--- config.mk ---
export PLATFORM = asap7
export DESIGN_NAME = fb_swap_scheduler
export DESIGN_NICKNAME = d
export VERILOG_FILES = /design/src/rtl/fb_swap_scheduler.sv
export SDC_FILE = /design/constraint.sdc
export NUM_CORES = 1
export LEC_CHECK = 0
export CAP_MARGIN = 10
export CELL_PAD_IN_SITES_DETAIL_PLACEMENT = 0
export CELL_PAD_IN_SITES_GLOBAL_PLACEMENT = 1
export CORE_MARGIN = 1
export CORE_UTILIZATION = 44
export CORNER = TC
export CTS_CLUSTER_SIZE = 24
export DETAILED_ROUTE_END_ITERATION = 8
export DONT_BUFFER_PORTS = 1
export PLACE_DENSITY_LB_ADDON = 0.1
export RECOVER_POWER = 25
export REMOVE_ABC_BUFFERS = 1
export SLEW_MARGIN = 10
export SYNTH_ARGS = -nofsm -noshare
export SYNTH_HDL_FRONTEND = slang
export SYNTH_SLANG_ARGS = --single-unit
--- constraint.sdc ---
# times in ps, capacitances in fF
create_clock -name clk -period 275 [get_ports clk]
set_input_delay 55 -clock clk [delete_from_list [all_inputs] [get_ports clk]]
set_output_delay 55 -clock clk [all_outputs]
set_load 0.5 [all_outputs]
--- src/rtl/fb_swap_scheduler.sv ---
// Double-buffered framebuffer write scheduler: clears the back buffer,
// forwards rasterizer pixel writes, and swaps buffers on VGA vsync falls.
module fb_swap_scheduler #(
  parameter int unsigned ADDR_WIDTH  = 17,
  parameter int unsigned NUM_PIXELS  = 76800,
  parameter logic [7:0]  CLEAR_COLOR = 8'h00
) (
  input  logic                  clk,
  input  logic                  rst,
  input  logic                  vsync,
  input  logic                  frame_done,
  input  logic                  pix_valid,
  input  logic [ADDR_WIDTH-1:0] pix_addr,
  input  logic [7:0]            pix_data,
  output logic                  pix_ready,
  output logic                  wea,
  output logic [ADDR_WIDTH-1:0] addra,
  output logic [7:0]            dina,
  output logic                  front,
  output logic                  frame_start,
  output logic [7:0]            late_frames
);

  localparam logic [ADDR_WIDTH-1:0] LP_LAST = ADDR_WIDTH'(NUM_PIXELS - 1);

  typedef enum logic [1:0] {
    CLEAR,
    RENDER,
    WAIT_SWAP
  } state_t;

  state_t                r_state;
  state_t                w_next;
  logic                  r_s1;
  logic                  r_s2;
  logic                  r_prev;
  logic                  w_vs_fall;
  logic [ADDR_WIDTH-1:0] r_clr_cnt;
  logic                  w_clr_last;
  logic                  r_front;
  logic                  r_frame_start;
  logic [7:0]            r_late;

  assign w_vs_fall   = r_prev & ~r_s2;
  assign w_clr_last  = (r_clr_cnt == LP_LAST);
  assign front       = r_front;
  assign frame_start = r_frame_start;
  assign late_frames = r_late;

  // Two-flop vsync synchroniser plus edge-history flop
  always_ff @(posedge clk or posedge rst) begin
    if (rst) begin
      r_s1   <= 1'b0;
      r_s2   <= 1'b0;
      r_prev <= 1'b0;
    end else begin
      r_s1   <= vsync;
      r_s2   <= r_s1;
      r_prev <= r_s2;
    end
  end

  // FSM state register
  always_ff @(posedge clk or posedge rst) begin
    if (rst) r_state <= CLEAR;
    else     r_state <= w_next;
  end

  // Next-state logic; frame_done only matters in RENDER, vs_fall only in WAIT_SWAP
  always_comb begin
    w_next = r_state;
    unique case (r_state)
      CLEAR:     if (w_clr_last) w_next = RENDER;
      RENDER:    if (frame_done) w_next = WAIT_SWAP;
      WAIT_SWAP: if (w_vs_fall)  w_next = CLEAR;
      default:   w_next = CLEAR;
    endcase
  end

  // Clear counter, buffer select, frame-start pulse and missed-swap counter
  always_ff @(posedge clk or posedge rst) begin
    if (rst) begin
      r_clr_cnt     <= '0;
      r_front       <= 1'b0;
      r_frame_start <= 1'b0;
      r_late        <= '0;
    end else begin
      r_frame_start <= (r_state == CLEAR) && w_clr_last;
      if (r_state == CLEAR && !w_clr_last) r_clr_cnt <= r_clr_cnt + 1'b1;
      else                                 r_clr_cnt <= '0;
      if (w_vs_fall) begin
        if (r_state == WAIT_SWAP)  r_front <= ~r_front;
        else if (r_late != 8'hFF)  r_late  <= r_late + 8'd1;
      end
    end
  end

  // Framebuffer write port mux; pixel path is combinational for zero latency
  always_comb begin
    pix_ready = 1'b0;
    wea       = 1'b0;
    addra     = '0;
    dina      = '0;
    unique case (r_state)
      CLEAR: begin
        wea   = ~rst;
        addra = r_clr_cnt;
        dina  = CLEAR_COLOR;
      end
      RENDER: begin
        pix_ready = 1'b1;
        wea       = pix_valid && (pix_addr <= LP_LAST) && !rst;
        addra     = pix_addr;
        dina      = pix_data;
      end
      default: ;
    endcase
  end

endmodule

==> reports/qor.yml, run 1 <==
cts:
  cts_made_buffers: 5
  clk_pin_slew_ps: 33
  clockBufferDepth: 2
  cts_tree: "done"
  cts_sinks: 32
  htreeDepth: 2
  cts_root_buffer: "BUFx2"
  clock_latency_ps: 52
final_layout:
  area_growth_pct: 20.1
  final_cell_area_sq_um: 35.6
  fillCellCount: 383
  utilization_pct: 54.0
  antenna_cells_inserted: 0
  layout-drive-gt1-share_pct: 38.3
  final_nets: 311
floorplanning:
  fp.dieArea_sq_um: 104
  rows: 30
  die-width_um: 10.2
  initial_core_util_pct: 44.9
  io_pins: 67
  die_height_um: 10.2
  core-area_sq_um: 66.0
setup_path:
  reg2reg_slack_ps: 6
  crit_start: "r_state[0]"
  required_ps: 220
  worstSetupEndpointType: "output pin"
  rr_endpoint: "r_clr_cnt[13]"
  critPathMaxStageDelay_ps: 72
  crit_path_max_fanout: 26
  cp_slowest_cell: "DFFASRHQNx1"
  crit_family: "flip-flops"
  crit_chain: "INVx2 -> BUFx12f -> AND2x2 -> OA21x2"
  cp-endpoint: "addra[9]"
  startpoint_type: "flop"
  r2r_cells: 5
  cp_num_cells: 4
  critPathBufInv: 2
  crit_arrival_ps: 223
  path_class: "flop to output pin"
  timing.rr.start: "r_clr_cnt[2]"
synth:
  ys_seq_elements: 32
  synth_area_leader_cell: "DFFASRHQNx1"
  syn_avg_cell_area_sq_um: 0.132
  synth_area_leaders: "DFFASRHQNx1, AND2x2, XNOR2x2, AO21x1, INVx1"
  yosysSeqAreaShare_pct: 40.9
  ys_types: 27
  synthCells: 224
  syn-cell-area_sq_um: 29.7
  yosysTopAreaCellShare_pct: 40.9
  yosysWarnings: 1
power:
  netSwitchingFraction_pct: 32.3
  power_frac_seq_pct: 45.0
  power_mw: 0.262
  power.switching_mw: 0.0846
  p_leak_nw: 33.1
  ir_drop_v: 0.00248
  internal_power_mw: 0.178
  combinationalPowerShare_pct: 23.4
  pwr-share-clk_pct: 31.6
  powerDensity_nw_per_um2: 7360
run:
  cap_viol_max_count: 0
placed_design:
  place_area_sq_um: 34.0
  dp_hpwl_um: 463
  numPortBuffers: 0
  gp_congestion: 0.515
sta:
  worst_slack_ps: -2.93
  slew_violations: 0
  max_slew_margin_pct: 56.1
  rsz0062_at_grt: "yes"
  setup-violations-final: 6
  hold_viol_final: 0
  max_freq_mhz: 3600
  period_share_pct: 101
  fin_skew_ps: 6.28
  tightest_slew_ps: 140
  layout_min_cycle_time_ps: 278
drt:
  detail_route.vias_per_cell: 6.05
  drt-m2-wl_um: 222
  vias: 2068
  drt-initial-drc-count: 47
  wl_per_cell_um: 1.71
  ant_nets: 0
  wirelength_um: 585
  drcViolationCount: 0
  firstDrtPassIters: 3
  wl_m3_um: 259
  dr_wl_m4_um: 74
global_routing:
  grt_pass1_wl_um: 913
  grt_pass1_vias: 1963
  grtUsageTotal_pct: 7.08
  grt_max_degree: 33
  overflow: 0
min_path:
  min_path_type: "input port to flop"
outcome:
  failed_checks: "negative setup slack"
  status: "finished, violations left"
-- synth_stat cells --
| master | count |
|---|---|
| AND2x2 | 33 |
| AND2x4 | 5 |
| AND3x1 | 14 |
| AND3x2 | 5 |
| AND4x1 | 5 |
| AND5x1 | 2 |
| AO21x1 | 16 |
| AOI211x1 | 1 |
| AOI21x1 | 3 |
| BUFx2 | 9 |
| BUFx3 | 1 |
| BUFx6f | 1 |
| DFFASRHQNx1 | 32 |
| INVx1 | 32 |
| NAND2x1 | 10 |
| NOR2x1 | 4 |
| OA211x2 | 6 |
| OA21x2 | 2 |
| OA31x2 | 1 |
| OAI21x1 | 11 |
| OR2x2 | 4 |
| OR3x1 | 6 |
| OR4x1 | 6 |
| OR5x1 | 4 |
| TIEHIx1 | 1 |
| XNOR2x2 | 9 |
| XOR2x2 | 1 |
-- cell type report --
| cell class | count | area [sq um] | share of cell area [%] |
|---|---|---|---|
| clock buffers | 7 | 0.612 | 1.72 |
| clock inverters | 1 | 0.0875 | 0.245 |
| inverters | 32 | 1.41 | 3.97 |
| multi-input cells | 148 | 15.4 | 43.2 |
| flip-flops and latches | 32 | 12.1 | 34.0 |
| well taps | 60 | 1.75 | 4.91 |
| tie cells | 32 | 1.40 | 3.93 |
| repair buffers | 30 | 2.86 | 8.02 |
-- layout by cell type, fill, tap and decap left out, types with 2 or more instances in the layout --
cell type and count:
AND2x2 33, AND2x4 5, AND3x1 14, AND3x2 5
AND4x1 5, AND5x1 2, AO21x1 16, AOI21x1 3
BUFx2 10, BUFx3 23, BUFx6f 2, DFFASRHQNx1 32
INVx1 31, NAND2x1 7, NAND2x2 3, NOR2x1 4
OA211x2 6, OA21x2 2, OAI21x1 11, OR2x2 4
OR3x1 6, OR4x1 6, OR5x1 4, TIEHIx1 32
XNOR2x2 9
-- worst min path at each step --
stage                     from    endpoint  slack [ps]  cells past startpoint
floorplan                vsync        r_s1          45                      0
global placement         vsync        r_s1          45                      0
detailed placement       vsync        r_s1          45                      0
CTS                 frame_done  r_state[0]           6                      2
global route        frame_done  r_state[0]           6                      2
finish              frame_done  r_state[0]           8                      2
-- power by group through the flow --
stage | Clock, mW | Sequential, mW | Combinational (mW)
floorplan | 0 | 0.125 | 0.0384
global placement | 0 | 0.121 | 0.0608
detailed placement | 0 | 0.121 | 0.0614
CTS | 0.0853 | 0.118 | 0.0623
global route | 0.0894 | 0.119 | 0.0653
finish | 0.0829 | 0.118 | 0.0614
-- layer usage --
layer | part of all wire [%] | global-route usage (%) | up-vias
M1 | - | - | 822
M2 | 38 | 15.5 | 1105
M3 | 44 | 13.4 | 108
M4 | 13 | 3.53 | 33
M5 | 4.8 | 2.42 | 0
M6 | 0 | 0 | 0
M7 | 0 | 0 | -
-- stage by stage --
| step | setup slack, ps | instances | setup TNS (ps) | hold WS, ps |
|---|---|---|---|---|
| 2_1_floorplan | -86.3 | 244 | -1822 | 44.6 |
| 3_3_place_gp | 13.4 | 327 | 0 | 44.7 |
| 3_5_place_dp | 9.70 | 327 | 0 | 44.7 |
| 4_1_cts | -2.27 | 342 | -22.7 | 5.63 |
| 5_1_grt | -9.08 | 342 | -130 | 5.63 |
| 6_report | -2.93 | 342 | -6.36 | 7.58 |
-- worst reg2reg max path, delay by kind of cell, from the launching register on --
kind	cells	stage delay [ps]
flops	1	68
xor+xnor	1	34
buf+inv	1	27
simple gates	3	125
-- flip-flops by register name (all words and copies together), names as in the netlist --
| signal | flops |
|---|---|
| frame_start | 1 |
| front | 1 |
| r_clr_cnt | 17 |
| r_prev | 1 |
| late_frames | 8 |
| r_state | 2 |
| r_s2 | 1 |
| r_s1 | 1 |
-- cell families (layout without fill, tap and decap cells) --
family                    after synthesis  after routing  synth area share (%)
AOI/OAI and AO/OA                      40             40                  14.6
xor gates and xnor gates               10             10                  5.41
buffers and inverters                  43             70                  7.71
DFF                                    32             32                  40.9
other                                   1             32                 0.147
and+or+nand+nor                        98             98                  31.3
-- repair_timing --
action / CTS / global route
setup endpoints to repair: 26 / 18
hold endpoints to repair: 2 / 0
cloned: 0 / 0
resized for setup: 4 / 4
hold buffers: 3 / 0
setup buffers: 4 / 0
Note: power is estimated with default switching activity, not from simulation.
==> run 2, diff against run 1 <==
- SETUP_SLACK_MARGIN: not set -> 50.0
==> run 2 against run 1 <==
Against the previous run:
- the run still ends with negative setup slack unresolved
- non-clock buffer count up 6
- fmax is 0.50% higher
- critical path type unchanged
- largest cell class unchanged
- sequential power hardly changed
- global-route usage is 0.099 points higher
- total power is 1.9% higher
- routed wire length is 1.7% higher
- die area is the same
- combinational power is 9.0% higher
- worst hold slack lost 0.20 ps
- flip-flop and latch count unchanged
==> reports/qor.yml, run 2 (synthesis gave the netlist of run 1 again) <==
final_layout:
  final_nets: 317
  largest_register_ffs: 17
  top_register: "r_clr_cnt"
  final_cell_mix: "AND2x2, DFFASRHQNx1, TIEHIx1"
  layout-drive-gt1-share_pct: 39.6
  area_growth_pct: 23.0
  antenna_cells_inserted: 0
  layout_commonest_cell: "AND2x2"
  instances_no_fill: 348
sta:
  whs_ps: 7.39
  fin_skew_ps: 6.16
  rsz0062_at_grt: "yes"
  period_share_pct: 101
  tightest_slew_ps: 142
  hold_viol_final: 0
  max_freq_mhz: 3620
  setup-violations-final: 8
  slew_violations: 0
  layout_min_cycle_time_ps: 277
  tns_ps: -4.09
  worst_slack_ps: -1.55
  max_slew_margin_pct: 55.7
power:
  powerDensity_nw_per_um2: 7320
  power_mw: 0.267
  p_leak_nw: 35.3
  ir_drop_v: 0.00249
placed_design:
  dp_hpwl_um: 463
  place_inst: 327
  gp_congestion: 0.515
  numPortBuffers: 0
drt:
  drcViolationCount: 0
  wl_m3_um: 265
  firstDrtPassIters: 3
  drt-initial-drc-count: 35
  dr_wl_m4_um: 72
  drt-m2-wl_um: 228
  wl_per_cell_um: 1.71
  vias: 2106
  wirelength_um: 595
  detail_route.vias_per_cell: 6.05
  ant_nets: 0
global_routing:
  overflow: 0
  use_m3_pct: 13.8
  grtUsageTotal_pct: 7.18
  grt_use_m2_pct: 15.6
  grt_busiest_layer: "M2"
  grt_use_m4_pct: 3.53
  grt_max_degree: 33
  grt_pass1_wl_um: 926
  grt_pass1_vias: 2018
cts:
  clk_pin_slew_ps: 34
  cts_root_buffer: "BUFx2"
  cts_made_buffers: 5
  clockBufferDepth: 2
  cts_tree: "done"
  cts_sinks: 32
  htreeDepth: 2
  clock_latency_ps: 52
floorplanning:
  rows: 30
  fp.dieArea_sq_um: 104
  core-area_sq_um: 66.0
  io_pins: 67
  initial_core_util_pct: 44.9
  die_height_um: 10.2
  die-width_um: 10.2
run:
  cap_viol_max_count: 0
outcome:
  failed_checks: "negative setup slack"
  status: "finished, violations left"
setup_path:
  crit_arrival_ps: 222
  startpoint_type: "flop"
  required_ps: 220
  crit_path_max_fanout: 26
  worstSetupEndpointType: "output pin"
  path_class: "flop to output pin"
min_path:
  min_path_type: "input port to flop"
run 2: cell count changes in the layout (fill, tap and decap cells not counted):
cell    delta
BUFx6f     +6
run 2: report_power, final:
part	switching [mW]	internal, mW	leakage (nW)
sequential	0.00742	0.110	5.00
combinational	0.0310	0.0358	29.6
clock	0.0475	0.0359	0.750
total	0.0860	0.181	35.3
run 2: cell type report:
cell class | instances | area (sq um)
fillers | 390 | 29.5
multi-input cells | 148 | 15.4
flip-flops and latches | 32 | 12.1
repair buffers | 36 | 3.73
well taps | 60 | 1.75
inverters | 32 | 1.41
tie cells | 32 | 1.40
clock buffers | 7 | 0.612
clock inverters | 1 | 0.0875
run 2: through the flow:
stage          setup slack (ps)  instance area [sq um]  util (%)
2_1_floorplan             -86.3                   30.1         -
3_3_place_gp               13.4                   34.0      51.4
3_5_place_dp               9.70                   34.0      51.4
4_1_cts                   -2.27                   36.2      54.8
5_1_grt                   -9.08                   36.5      55.3
6_report                  -1.55                   36.5      55.3
run 2: layer usage:
| metal | up-vias | share of wire (%) |
|---|---|---|
| M7 | - | 0 |
| M6 | 0 | 0 |
| M5 | 0 | 4.7 |
| M4 | 33 | 12 |
| M3 | 109 | 45 |
| M2 | 1130 | 38 |
| M1 | 834 | - |
run 2: path summary, 6_finish.rpt:
kind                               from       endpoint  cells past startpoint  slack [ps]
hold reg to reg                    r_s1           r_s2                      1          46
hold / removal               frame_done     r_state[0]                      2           7
min in group asynchronous           rst          front                      2          32
setup / recovery             r_state[0]       addra[9]                      4          -2
setup reg to reg           r_clr_cnt[4]  r_clr_cnt[14]                      4          13
max in group asynchronous           rst   r_clr_cnt[9]                      2         204
run 2: timing repair:
| action | CTS | global route |
|---|---|---|
| setup buffers | 8 | 2 |
| hold buffers | 3 | 0 |
| gates resized for setup | 13 | 3 |
| pin swaps | 23 | 4 |
| endpoints found under the setup margin | 51 | 52 |
| hold endpoints to repair | 2 | 0 |
run 2: critical path, cell delays in order, from the launching register on:
cell and delay (ps):
DFFASRHQNx1 72, INVx2 17, BUFx12f 25, AND2x2 27, OA21x2 23
==> run 3, diff against run 2 <==
- CORE_ASPECT_RATIO: not set -> 1.4
- CORE_UTILIZATION: 44 -> 45
- clock period: 275 -> 331 ps (I/O delays scaled with it)
==> run 3 against run 2 <==
Against the previous run:
- the run now ends clean
- clock power down 14%
- via count is 2.6% lower
- sequential share of layout area up 1.3 points
- clock skew down 1.2 ps
- total power down 22%
- design area shrank 3.8%
- routed wire length is 2.0% higher
- utilization decreased by 0.65 points
- die area shrank 1.3%
- critical path depth unchanged
- non-clock buffer count is 14 lower
- combinational power down 48%
- critical path type unchanged
- largest cell class unchanged
==> reports/qor.yml, run 3 (synthesis gave the netlist of run 1 again) <==
outcome:
  status: "completed"
global_routing:
  use_m3_pct: 15.6
  grt_busiest_layer: "M3"
  grtUsageTotal_pct: 7.38
  grt_max_degree: 33
  grt_pass1_wl_um: 967
  grt_use_m4_pct: 3.07
  grt_use_m2_pct: 14.7
  grt_pass1_vias: 2022
  overflow: 0
cts:
  cts_tree: "done"
  cts_sinks: 32
  clockBufferDepth: 2
  cts_made_buffers: 5
  cts_root_buffer: "BUFx2"
  htreeDepth: 2
  clock_latency_ps: 51
  clk_pin_slew_ps: 29
setup_path:
  crit_top_cell: "AND2x2"
  crit_family: "flip-flops"
  reg2reg_slack_ps: 56
  cp_num_cells: 4
  rr_endpoint: "r_clr_cnt[13]"
  startpoint_type: "flop"
  critPathBufInv: 1
  r2r_cells: 5
  cp_slowest_cell: "DFFASRHQNx1"
  crit_start: "r_state[0]"
  timing.rr.start: "r_clr_cnt[1]"
  critPathMaxStageDelay_ps: 72
  crit_arrival_ps: 219
  crit_path_max_fanout: 15
  required_ps: 265
  path_class: "flop to output pin"
  worstSetupEndpointType: "output pin"
  cp-endpoint: "addra[12]"
  crit_chain: "BUFx6f -> AND2x2 -> AO21x1 -> AND2x2"
final_layout:
  area_growth_pct: 18.4
  top_register: "r_clr_cnt"
  layout-drive-gt1-share_pct: 35.2
  final_nets: 303
  fillCellCount: 374
  layout_commonest_cell: "AND2x2"
  final_cell_mix: "AND2x2, DFFASRHQNx1, TIEHIx1"
  largest_register_ffs: 17
  antenna_cells_inserted: 0
  utilization_pct: 54.6
drt:
  ant_nets: 0
  firstDrtPassIters: 2
  wirelength_um: 607
  vias: 2051
  drcViolationCount: 0
  wl_per_cell_um: 1.77
  detail_route.vias_per_cell: 5.98
  drt-initial-drc-count: 55
sta:
  tightest_slew_ps: 137
  period_share_pct: 86.2
  fin_skew_ps: 4.91
  max_freq_mhz: 3510
  slew_violations: 0
  setup-violations-final: 0
  rsz0062_at_grt: "yes"
  hold_viol_final: 0
  layout_min_cycle_time_ps: 285
  max_slew_margin_pct: 57.2
floorplanning:
  die_height_um: 11.6
  die-width_um: 8.86
  initial_core_util_pct: 46.1
  fp.dieArea_sq_um: 103
  io_pins: 67
  rows: 35
  core-area_sq_um: 64.3
placed_design:
  gp_congestion: 0.542
  numPortBuffers: 0
  dp_hpwl_um: 462
power:
  ir_drop_v: 0.00177
  power_mw: 0.210
  powerDensity_nw_per_um2: 5970
  p_leak_nw: 32.0
run:
  cap_viol_max_count: 0
min_path:
  min_path_type: "input port to flop"
## run 3: cell type report
type,count,area [sq um],share of cell area (%)
multi-input cells,148,15.2,43.3
flip-flops and latches,32,12.1,34.5
repair buffers,22,2.22,6.31
well taps,70,2.04,5.81
inverters,32,1.41,4.03
tie cells,32,1.40,3.99
clock buffers,7,0.714,2.03
## run 3: worst min-delay path by stage
stage / startpoint / end / slack, ps / cells past startpoint
after floorplan: r_s1 / r_s2 / 47 / 1
after global placement: r_s1 / r_s2 / 48 / 1
final: vsync / r_s1 / 12 / 1
after detailed placement: r_s1 / r_s2 / 47 / 1
after CTS: vsync / r_s1 / 11 / 1
after global routing: vsync / r_s1 / 8 / 1
## run 3: where the power goes
part / internal, mW / switching (mW) / leakage [nW]
clock: 0.0355 / 0.0365 / 0.819
sequential: 0.0912 / 0.0119 / 5.00
combinational: 0.0179 / 0.0168 / 26.2
## run 3: timing repair
| action | in CTS | in global routing |
|---|---|---|
| setup endpoints to repair | 31 | 38 |
| setup buffers | 8 | 5 |
| gates resized for setup | 10 | 1 |
| gates cloned | 1 | 0 |
| hold buffers | 1 | 0 |
| pin swaps | 1 | 2 |
| hold endpoints to repair | 1 | 0 |
## run 3: per-stage QoR
step / hold WS (ps) / cell area [sq um] / setup slack [ps] / instances / TNS [ps]
2_1_floorplan: 46.6 / 30.1 / -30.3 / 244 / -134
3_3_place_gp: 47.6 / 32.8 / 34.6 / 321 / 0
3_5_place_dp: 47.2 / 32.8 / 32.3 / 321 / 0
4_1_cts: 10.9 / 34.7 / 44.3 / 338 / 0
5_1_grt: 7.77 / 35.1 / 36.2 / 343 / 0
6_report: 12.5 / 35.1 / 45.8 / 343 / 0
## run 3: routing by layer
layer,routed length (um),vias to the layer above
M1,-,805
M5,22,0
M2,209,1106
M4,68,25
M6,0,0
M3,306,115
M7,0,-
